[src/rtl/distance_meas.sv]
// Ultrasonic ranging front end: periodic trigger, echo-width timing in us,
// scaling to mm with saturation, sequential binary-to-BCD, one-cycle result strobe.
module distance_meas #(
    parameter int CLK_FREQ_MHZ    = 50,
    parameter int TRIG_US         = 10,
    parameter int PERIOD_MS       = 60,
    parameter int ECHO_TIMEOUT_US = 38000,
    parameter int MAX_MM          = 4000
) (
    input  logic        clk,
    input  logic        rst_n,
    input  logic        echo,
    output logic        trig,
    output logic [23:0] distance_data,
    output logic        data_vld,
    output logic        out_range
);

    localparam int PERIOD_CLKS = PERIOD_MS * 1000 * CLK_FREQ_MHZ;
    localparam int PER_W       = $clog2(PERIOD_CLKS);
    localparam int PS_W        = (CLK_FREQ_MHZ > 1) ? $clog2(CLK_FREQ_MHZ) : 1;
    localparam int TRIG_CLKS   = TRIG_US * CLK_FREQ_MHZ;
    localparam logic [13:0] MM_SCALE = 14'd11300;

    typedef enum logic [2:0] {IDLE, TRIG, WAIT_ECHO, MEASURE, CONV, BCD, DONE} state_t;

    state_t             state_reg, state_next;
    logic [2:0]         echo_sync_reg;
    logic [PS_W-1:0]    ps_reg, ps_next;
    logic [PER_W-1:0]   per_reg, per_next;
    logic [15:0]        cnt_reg, cnt_next;
    logic               tmo_reg, tmo_next;
    logic               ovf_reg, ovf_next;
    logic [12:0]        bin_reg, bin_next;
    logic [15:0]        bcd_reg, bcd_next;
    logic [3:0]         step_reg, step_next;
    logic               ps_clr, load_out;
    logic               echo_rise, echo_fall, us_tick, per_wrap;
    logic [29:0]        product;
    logic [13:0]        mm_raw;
    logic [15:0]        bcd_adj;
    logic [15:0]        bcd_shift;

    assign echo_rise = echo_sync_reg[1] & ~echo_sync_reg[2];
    assign echo_fall = ~echo_sync_reg[1] & echo_sync_reg[2];
    assign us_tick   = (ps_reg == PS_W'(CLK_FREQ_MHZ - 1));
    assign per_wrap  = (per_reg == PER_W'(PERIOD_CLKS - 1));
    assign ps_next   = (ps_clr || us_tick) ? '0 : ps_reg + PS_W'(1);
    // Period is counted in clk so trigger spacing stays exact when the us prescaler is re-phased.
    assign per_next  = per_wrap ? '0 : per_reg + PER_W'(1);

    assign product = 30'(cnt_reg) * 30'(MM_SCALE);
    assign mm_raw  = product[29:16];

    generate
        for (genvar gi = 0; gi < 4; gi++) begin : g_dabble
            assign bcd_adj[gi*4 +: 4] = (bcd_reg[gi*4 +: 4] >= 4'd5) ?
                                        bcd_reg[gi*4 +: 4] + 4'd3 : bcd_reg[gi*4 +: 4];
        end
    endgenerate
    assign bcd_shift = {bcd_adj[14:0], bin_reg[12]};

    assign trig = (state_reg == TRIG);

    always_ff @(posedge clk or negedge rst_n) begin
        if (!rst_n) begin
            state_reg     <= IDLE;
            echo_sync_reg <= '0;
            ps_reg        <= '0;
            per_reg       <= '0;
            cnt_reg       <= '0;
            tmo_reg       <= 1'b0;
            ovf_reg       <= 1'b0;
            bin_reg       <= '0;
            bcd_reg       <= '0;
            step_reg      <= '0;
            distance_data <= '0;
            out_range     <= 1'b0;
            data_vld      <= 1'b0;
        end else begin
            state_reg     <= state_next;
            echo_sync_reg <= {echo_sync_reg[1:0], echo};
            ps_reg        <= ps_next;
            per_reg       <= per_next;
            cnt_reg       <= cnt_next;
            tmo_reg       <= tmo_next;
            ovf_reg       <= ovf_next;
            bin_reg       <= bin_next;
            bcd_reg       <= bcd_next;
            step_reg      <= step_next;
            data_vld      <= load_out;
            if (load_out) begin
                distance_data <= {8'h00, bcd_shift};
                out_range     <= ovf_reg;
            end
        end
    end

    always_comb begin
        state_next = state_reg;
        cnt_next   = cnt_reg;
        tmo_next   = tmo_reg;
        ovf_next   = ovf_reg;
        bin_next   = bin_reg;
        bcd_next   = bcd_reg;
        step_next  = step_reg;
        ps_clr     = 1'b0;
        load_out   = 1'b0;
        case (state_reg)
            IDLE: begin
                if (per_wrap) begin
                    state_next = TRIG;
                    cnt_next   = '0;
                    tmo_next   = 1'b0;
                    ps_clr     = 1'b1;
                end
            end
            // cnt_reg is shared: clk count in TRIG, us count in WAIT_ECHO and MEASURE.
            TRIG: begin
                if (cnt_reg == 16'(TRIG_CLKS - 1)) begin
                    state_next = WAIT_ECHO;
                    cnt_next   = '0;
                end else begin
                    cnt_next = cnt_reg + 16'd1;
                end
            end
            WAIT_ECHO: begin
                if (echo_rise) begin
                    state_next = MEASURE;
                    cnt_next   = '0;
                    ps_clr     = 1'b1;
                end else if (us_tick) begin
                    if (cnt_reg == 16'(ECHO_TIMEOUT_US - 1)) begin
                        state_next = CONV;
                        tmo_next   = 1'b1;
                    end else begin
                        cnt_next = cnt_reg + 16'd1;
                    end
                end
            end
            MEASURE: begin
                if (us_tick && cnt_reg == 16'(ECHO_TIMEOUT_US - 1)) begin
                    state_next = CONV;
                    tmo_next   = 1'b1;
                    cnt_next   = cnt_reg + 16'd1;
                end else if (echo_fall) begin
                    // A tick landing on the fall cycle completes the last whole us.
                    state_next = CONV;
                    cnt_next   = cnt_reg + {15'd0, us_tick};
                end else if (us_tick) begin
                    cnt_next = cnt_reg + 16'd1;
                end
            end
            CONV: begin
                state_next = BCD;
                bcd_next   = '0;
                step_next  = '0;
                if (tmo_reg || mm_raw > 14'(MAX_MM)) begin
                    bin_next = 13'(MAX_MM);
                    ovf_next = 1'b1;
                end else begin
                    bin_next = mm_raw[12:0];
                    ovf_next = 1'b0;
                end
            end
            BCD: begin
                bcd_next  = bcd_shift;
                bin_next  = {bin_reg[11:0], 1'b0};
                step_next = step_reg + 4'd1;
                if (step_reg == 4'd12) begin
                    state_next = DONE;
                    load_out   = 1'b1;
                end
            end
            DONE: state_next = IDLE;
            default: state_next = IDLE;
        endcase
    end

endmodule
[config.mk]
export PLATFORM = ihp-sg13g2
export DESIGN_NAME = distance_meas
export DESIGN_NICKNAME = d
export VERILOG_FILES = /design/src/rtl/distance_meas.sv
export SDC_FILE = /design/constraint.sdc
export NUM_CORES = 1
export LEC_CHECK = 0
export BUFFER_PORTS_ARGS = -buffer_cell sg13g2_buf_2
export CAP_MARGIN = 30
export CORE_UTILIZATION = 42
export DETAILED_ROUTE_END_ITERATION = 6
export PLACE_DENSITY_LB_ADDON = 0.05
export SYNTH_ARGS = -nofsm -noshare
export SYNTH_HDL_FRONTEND = slang
export SYNTH_SLANG_ARGS = --single-unit
[constraint.sdc]
create_clock -name clk -period 3.5 [get_ports clk]
set_input_delay 0.7 -clock clk [delete_from_list [all_inputs] [get_ports clk]]
set_output_delay 0.7 -clock clk [all_outputs]
set_load 0.05 [all_outputs]
== Yosys cells after proc, flatten, opt, wreduce, memory -nomap -nowiden ==
Cells that the tools add are included.
Storage, ports and cells
  input port bits: 3
  flip-flop bits (word level): 103
Cells by class
  bitwise gates (word level): 4
  add/sub/neg operators: 9
  reductions and logical operators: 10
  equal/unequal tests: 22
  multiply operators: 1
  muxes and demuxes: 40
  order comparisons: 5
Operator list (number)
  $mux 16: 8
  $pmux 16 s4: 1
  $pmux 16 s2: 1
  $mul 16x12->28 const B: 1
  $mux 3: 9
  $pmux 13 s2: 1
  $add 22x1->22 const B: 1
  $eq 22x22->1 const B: 1
  $mux 22: 1
  $pmux 3 s6: 1
  $add 16x1->16: 1
  $add 16x1->16 const B: 1
  $eq 16x16->1 const B: 1
  $eq 16x9->1 const B: 1
  $ge 4x3->1 const B: 4
  $gt 14x12->1 const B: 1
  $mux 13: 1
  $add 4x2->4 const B: 3
  $mux 4: 3
  $ne 2x2->1 const B: 6
  $ne 3x3->1 const B: 4
  $reduce_and 6->1: 2
  $mux 1: 10
  $pmux 4 s2: 1
  22 further kinds: 27

== Depth between registers and ports, before layout ==
Gate-level depths: netlist (run 1).
  depth after elaboration: 6
  gate-level depth with buffers: 22
  mapped depth without buffers: 16

== Worst setup path before layout (run 1) ==
Ideal clock, no wire load.
  kind: reg-to-reg
  from: register cnt_reg[5]
  to: register bin_reg[1]
  setup time: 0.125 ns
  data required time: 3.375 ns
  data arrival time: 2.582 ns
  slack: 0.793 ns
  stages on the path, launching flop included: 20
  cell sequence: dfrbpq_1 > buf_4 > nand2_1 > nor3_1 > nor4_1 > or4_1 > buf_1 > o21ai_1 > buf_2 > nand4_1 > a221oi_1 > o21ai_1 > and3_1 > a221oi_1 > o21ai_1 > xnor2_1 > nand3_1 > nor4_2 > or3_1 > nand3_1
On the way
  longest elaborated chain between the ends: 5
Ends and longest elaborated chain
  start: declaration: RTL line 31  | logic [15:0] cnt_reg, cnt_next;
  start signal: assignment: RTL line 85  | cnt_reg <= cnt_next;
  $mul 16x12->28 (*): RTL line 52  | assign product = 30'(cnt_reg) * 30'(MM_SCALE);
  $gt 14x12->1: RTL line 158  | if (tmo_reg || mm_raw > 14'(MAX_MM)) begin
  $logic_or 1x1->1: RTL line 158
  $mux 13 (*): RTL line 158
  $pmux 13 s2 (*): RTL line 109  | case (state_reg)
  end signal: assignment: RTL line 88  | bin_reg <= bin_next;
  end: declaration: RTL line 34  | logic [12:0] bin_reg, bin_next;
Every way passes the cells marked *; elsewhere a longest branch is shown, timed or not.
A chain may end at the register's enable or synchronous reset.

== Worst setup path in the final report (run 1) ==
  from: register cnt_reg[6]
  to: register ovf_reg
On the way
  longest elaborated chain between the ends: 4
Ends and longest elaborated chain
  $mul 16x12->28: RTL line 52
  $gt 14x12->1: RTL line 158
  $logic_or 1x1->1: RTL line 158
  $mux 1: RTL line 158
  end signal: assignment: RTL line 87  | ovf_reg <= ovf_next;
  end: declaration: RTL line 33  | logic ovf_reg, ovf_next;
Every way passes these cells.

==> results.toml, run 1 <==
[status]
status = "finished, violations left"
violations = "fanout limit"

[grt]
grt.total_usage_pct = 9.06
grt_max_degree = 17
antenna_found_initial = 0
grt_pass1_wl_um = 64700
grt.overflow.total = 0
grt_pass1_vias = 10100

[cells_and_area]
nets = 1544
largest_reg_flops = 22
n_antenna_cell = 0
drive_gt1_share_pct = 5.56
syn2layout_area_growth_pct = 6.36
stdcell_area_um2 = 19500

[floorplan]
die_width_um = 244
start_util_pct = 43.1
rows = 54
num_io_pins = 30
die_h_um = 244
core_area_um2 = 42600
fp.dieArea_um2 = 59600
taps = 0

[route]
routed_wl_um = 40600
drcViolationCount = 0
ant_nets = 0
drtIter0Drc = 675
wl_per_cell_um = 26.2
via_count = 10100
dr.pass1.iters = 5
detail_route.vias_per_cell = 6.55

[logic_synthesis]
syn_area_um2 = 18400
ys_seq_area_share_pct = 27.5
ys_types = 38
netlist_instances = 1436
avgSynthCellArea_um2 = 12.8
synth_most_common_cell = "o21ai_1"
synth_top_area_share_pct = 27.5
yosys.area.top_type = "dfrbpq_1"
synth_common_cells = "136 x o21ai_1, 124 x nor2_1, 115 x nand2_1"
synth_area_leaders = "dfrbpq_1 27%, o21ai_1 6.7%, xnor2_1 6.4%"
yosys_register_bits = 103
ys.flop_type = "dfrbpq_1"
synth.yosys.warnings = 1

[power]
p_seq_share_pct = 59.2
p_sw_share_pct = 14.7
total_power_mw = 2.68
clkPwrFrac_pct = 39.7
p_per_area_nw_per_um2 = 137
irDropWorstVdd_uv = 7000
pwr-share-comb_pct = 1.1
intPower_mw = 2.28
p_switching_mw = 0.394
p_leak_nw = 1510

[clock_tree]
cts_buffer_depth = 2
clock-sinks = 103
clk_latency_ns = 0.31
clockRootBuffer = "buf_8"
path_clk_slew_ns = 0.03
cts_hold_buf = 0
cts_tree = "done"
numCtsBuffers = 17
htree_levels = 4

[sta]
skew_ns = 0.0210
hold-worst-slack_ns = 0.196
tightestPinTransition_ns = 0.421
drv_fanout = 1
hold_viol = 0
fin_crit_sh_pct = 90.5
rsz0062_at_grt = "yes"
setup_violations = 0
post-route-min-period_ns = 3.17
fmax_mhz = 316
finalSetupTns_ns = 0
drv_slew = 0
slew_headroom_pct = 83.2

[place]
placed_cell_area_um2 = 18600
place_congestion = 0.460
dpl.hpwl_um = 32400
port_buffers = 21

[setup_path]
endpoint_kind = "flop"
crit_type = "flop to flop"
crit_required_ns = 3.67
cp_data_arrival_time_ns = 3.34
cpPeakStageDelay_ns = 0.27
start_kind = "flop"
path_cells = "buf_8 > buf_1 > buf_1 > nor2_1 > a221oi_1 > a21o_1 > nor4_2 > nor2_1 > a21oi_1 > nand3_1 > a21oi_1 > and3_1 > a221oi_1 > o21ai_1 > xnor2_1 > nand3_1 > nor4_2 > buf_2 > buf_1 > nor2_1 > nor2_1"
cp_top_family = "simple AND/OR/NAND/NOR gates"
cp_slowest_cell = "dfrbpq_1"
crit_path_frequent_cell = "nor2_1"
crit_path_max_fanout = 8
critPathBufInv = 5

[min_path]
hp-class = "flop to flop"

[job]
drv_cap = 0
==> layout by cell type (no fill, tap or decap), types with 4 or more instances in the layout <==
cell,synthesis,final
a21o_1,47,47
nor2_1,124,124
inv_1,52,61
nand3b_1,17,17
xor2_1,42,42
a22oi_1,51,51
buf_2,31,44
and2_1,40,40
nor3_1,58,55
dfrbpq_1,103,103
or4_1,5,5
and3_1,11,11
nand2_2,3,4
buf_1,78,169
xnor2_1,81,81
o21ai_1,136,136
or3_1,12,12
or2_1,27,27
nand2b_1,46,44
nor4_1,11,11
buf_8,14,6
a221oi_1,39,39
mux2_1,22,22
buf_16,2,16
nor2b_1,42,41
tielo,1,8
nand3_1,71,71
a21oi_1,110,109
nand4_1,19,19
nand2_1,115,114
==> worst paths after layout <==
| path | to | cells past startpoint | from | slack (ns) |
|---|---|---|---|---|
| worst max-delay path | ovf_reg | 21 | cnt_reg[6] | 0.33 |
| worst min-delay path | echo_sync_reg[1] | 0 | echo_sync_reg[0] | 0.20 |
| worst max register to register | ovf_reg | 21 | cnt_reg[6] | 0.33 |
| worst min register to register | echo_sync_reg[1] | 0 | echo_sync_reg[0] | 0.20 |
| max in group asynchronous | cnt_reg[4] | 4 | rst_n | 2.10 |
| min in group asynchronous | per_reg[12] | 1 | rst_n | 0.66 |
==> logic make-up (layout without fill, tap and decap cells) <==
group                     after synthesis  count (layout)  synth area share [%]
AOI/OAI and AO/OA                     384             384                  21.6
other                                   1               8                0.0395
muxes                                  22              22                  2.17
and+or+nand+nor                       612             612                  29.5
buffers and inverters                 191             296                  9.55
xor gates and xnor gates              123             123                  9.72
DFF                                   103             103                  27.5
==> power groups by stage <==
stage               combinational (mW)  sequential [mW]  clock, mW
finish                          0.0302             1.58       1.06
global route                    0.0336             1.58       1.13
CTS                             0.0307             1.58       1.08
detailed placement              0.0305             1.60          0
global placement                0.0306             1.60          0
floorplan                       0.0119             1.60          0
==> stage by stage <==
step / worst slack [ns] / util (%) / cells
after CTS: 0.165 / 45.4 / 1531
after global routing: -0.0218 / 45.8 / 1548
after global placement: 0.186 / 43.5 / 1505
after detailed placement: 0.181 / 43.5 / 1505
after floorplan: 0.793 / - / 1443
final: 0.332 / 45.8 / 1548
==> layer usage <==
metal   routed length, um  global-route usage (%)  vias up
Metal5                 46                       0        -
Metal4               1170                  0.0804        4
Metal3              17800                    14.3      206
Metal2              21600                    22.6     4680
Metal1                  -                       -     5255
==> what timing repair did <==
action | CTS | global route
gates resized for setup | 0 | 14
setup buffers | 0 | 17
endpoints found under the setup margin | 0 | 11
==> layout make-up <==
| class | count | area (um2) |
|---|---|---|
| clock buffers | 17 | 749 |
| clock inverters | 9 | 49.0 |
| fillers | 2690 | 23100 |
| inverters | 52 | 283 |
| multi-input cells | 1141 | 11600 |
| flip-flops and latches | 103 | 5050 |
| tie cells | 8 | 58.1 |
| repair buffers | 218 | 1740 |
(Power assumes the default switching activity.)
==> inputs of run 2 (changes only) <==
==> constraint.sdc (replaced) <==
create_clock -name clk -period 3.5 [get_ports clk]
set_input_delay 0.35 -clock clk [delete_from_list [all_inputs] [get_ports clk]]
set_output_delay 0.35 -clock clk [all_outputs]
set_load 0.05 [all_outputs]
==> run 2 against run 1 <==
Net effect:
- the flow still finishes with violations (fanout limit)
- register-to-register slack worse by 0.05 ns
- routed wire length is 1.6% lower
- power is 0.53% lower
- sequential share of layout area is 0.11 points higher
- cell count is 0.65% lower
- global-route usage is 0.063 points lower
- die area stayed put
- non-clock buffer count is 10 lower
- setup slack worse by 0.051 ns
- first-iteration DRC count is 5.6% lower
- maximum frequency is 1.6% lower
- critical endpoint unchanged
- highest routed layer is now Metal4
==> results.toml, run 2 (synthesized netlist as in run 1, its figures left out) <==
[floorplan]
core_area_um2 = 42600
taps = 0
start_util_pct = 43.1
rows = 54
num_io_pins = 30
die_width_um = 244
die_h_um = 244
fp.dieArea_um2 = 59600

[setup_path]
crit_path_max_fanout = 7
crit_type = "flop to flop"
cp_data_arrival_time_ns = 3.40
crit_path_frequent_cell = "o21ai_1"
cp_slowest_cell = "or4_1"
endpoint_kind = "flop"
cpPeakStageDelay_ns = 0.33
crit_cells = 19
path_cells = "buf_1 > nand2b_1 > nor3_1 > nor4_1 > or4_1 > o21ai_1 > nand4_1 > a221oi_1 > o21ai_1 > and3_1 > a221oi_1 > o21ai_1 > xnor2_1 > nand3_1 > nor4_2 > buf_2 > buf_1 > nor2_1 > nor2_1"
critPathBufInv = 3
cp_top_family = "simple AND/OR/NAND/NOR gates"
start_kind = "flop"
rr_worst_depth = 19
crit_required_ns = 3.68

[route]
ant_nets = 0
wl_per_cell_um = 26.0
detail_route.vias_per_cell = 6.59
routed_wl_um = 40000
via_count = 10100
dr.pass1.iters = 5
drtIter0Drc = 637
drcViolationCount = 0

[place]
port_buffers = 21
place_congestion = 0.459
dpl.hpwl_um = 32400
placed_cell_area_um2 = 18600

[grt]
use_metal3_pct = 14.3
use_metal2_pct = 22.5
grt.overflow.total = 0
grt_pass1_vias = 10000
grt.total_usage_pct = 9.00
grt_pass1_wl_um = 64000
antenna_found_initial = 0
grt_busiest_layer = "Metal2"
grtUsagemetal4_pct = 0.0439
grt_max_degree = 17

[clock_tree]
htree_levels = 4
clk_latency_ns = 0.31
clock-sinks = 103
cts_tree = "done"
cts_buffer_depth = 2
path_clk_slew_ns = 0.03
numCtsBuffers = 17
clockRootBuffer = "buf_8"

[sta]
fmax_mhz = 311
drv_slew = 0
hold_viol = 0
hold-worst-slack_ns = 0.134
post-route-min-period_ns = 3.22
setup_violations = 0
finalSetupTns_ns = 0
fin_crit_sh_pct = 92.0
drv_fanout = 1
slew_headroom_pct = 77.6
skew_ns = 0.0128
tightestPinTransition_ns = 0.562

[cells_and_area]
final_common_cell = "buf_1"
nets = 1534
final_cell_mix = "165 x buf_1, 136 x o21ai_1, 124 x nor2_1"
stdcell_area_um2 = 19500
fill_cells = 2731
syn2layout_area_growth_pct = 5.93
n_antenna_cell = 0
drive_gt1_share_pct = 4.94
largest_reg_flops = 22
post-route-util_pct = 45.7

[status]
violations = "fanout limit"
status = "finished, violations left"

[power]
irDropWorstVdd_uv = 5980
p_per_area_nw_per_um2 = 137
total_power_mw = 2.66
p_leak_nw = 1510

[min_path]
hp-class = "input port to flop"
holdPathStages = 1

[job]
drv_cap = 0
## run 2: worst paths after layout
check | slack, ns | startpoint | to
worst max-delay path | 0.28 | cnt_reg[4] | ovf_reg
worst min-delay path | 0.13 | echo | echo_sync_reg[0]
worst max register to register | 0.28 | cnt_reg[4] | ovf_reg
worst min register to register | 0.19 | echo_sync_reg[0] | echo_sync_reg[1]
max in group asynchronous | 2.32 | rst_n | cnt_reg[5]
min in group asynchronous | 0.27 | rst_n | per_reg[8]
## run 2: final cells by class
class                           count  area [um2]  area share, %
Multi-Input combinational cell   1141       11600           59.6
Tie cell                            8        58.1          0.298
Sequential cell                   103        5050           25.9
Inverter                           52         283           1.45
Clock inverter                      9        49.0          0.252
Clock buffer                       17         749           3.85
Timing Repair Buffer              208        1680           8.64
## run 2: through the flow
stage	instances	setup WS [ns]
after CTS	1533	0.188
final	1538	0.282
after floorplan	1443	0.793
after global placement	1507	0.198
after global routing	1538	-0.0217
after detailed placement	1507	0.162
## run 2: worst reg2reg max path, stage delays in order (launching register included)
cell	delay, ns
dfrbpq_1	0.25
buf_1	0.16
nand2b_1	0.18
nor3_1	0.14
nor4_1	0.08
or4_1	0.33
o21ai_1	0.29
nand4_1	0.18
a221oi_1	0.21
o21ai_1	0.14
and3_1	0.11
a221oi_1	0.19
o21ai_1	0.15
xnor2_1	0.14
nand3_1	0.14
nor4_2	0.10
buf_2	0.13
buf_1	0.09
nor2_1	0.03
nor2_1	0.05
## run 2: where the power goes
group / internal [mW] / switching (mW) / total (mW)
Combinational: 0.00415 / 0.0263 / 0.0306
Clock: 0.692 / 0.353 / 1.05
Sequential: 1.58 / 0.000491 / 1.58
Total: 2.28 / 0.380 / 2.66
## run 2: timing repair
action,4_1_cts,5_1_grt
resized for setup,0,7
hold buffers,0,0
setup buffers,0,5
setup endpoints to repair,0,13
## run 2: layer usage
metal,up-vias,wire length [um]
Metal1,5247,-
Metal2,4638,20800
Metal5,-,0
Metal4,0,1400
Metal3,257,17800
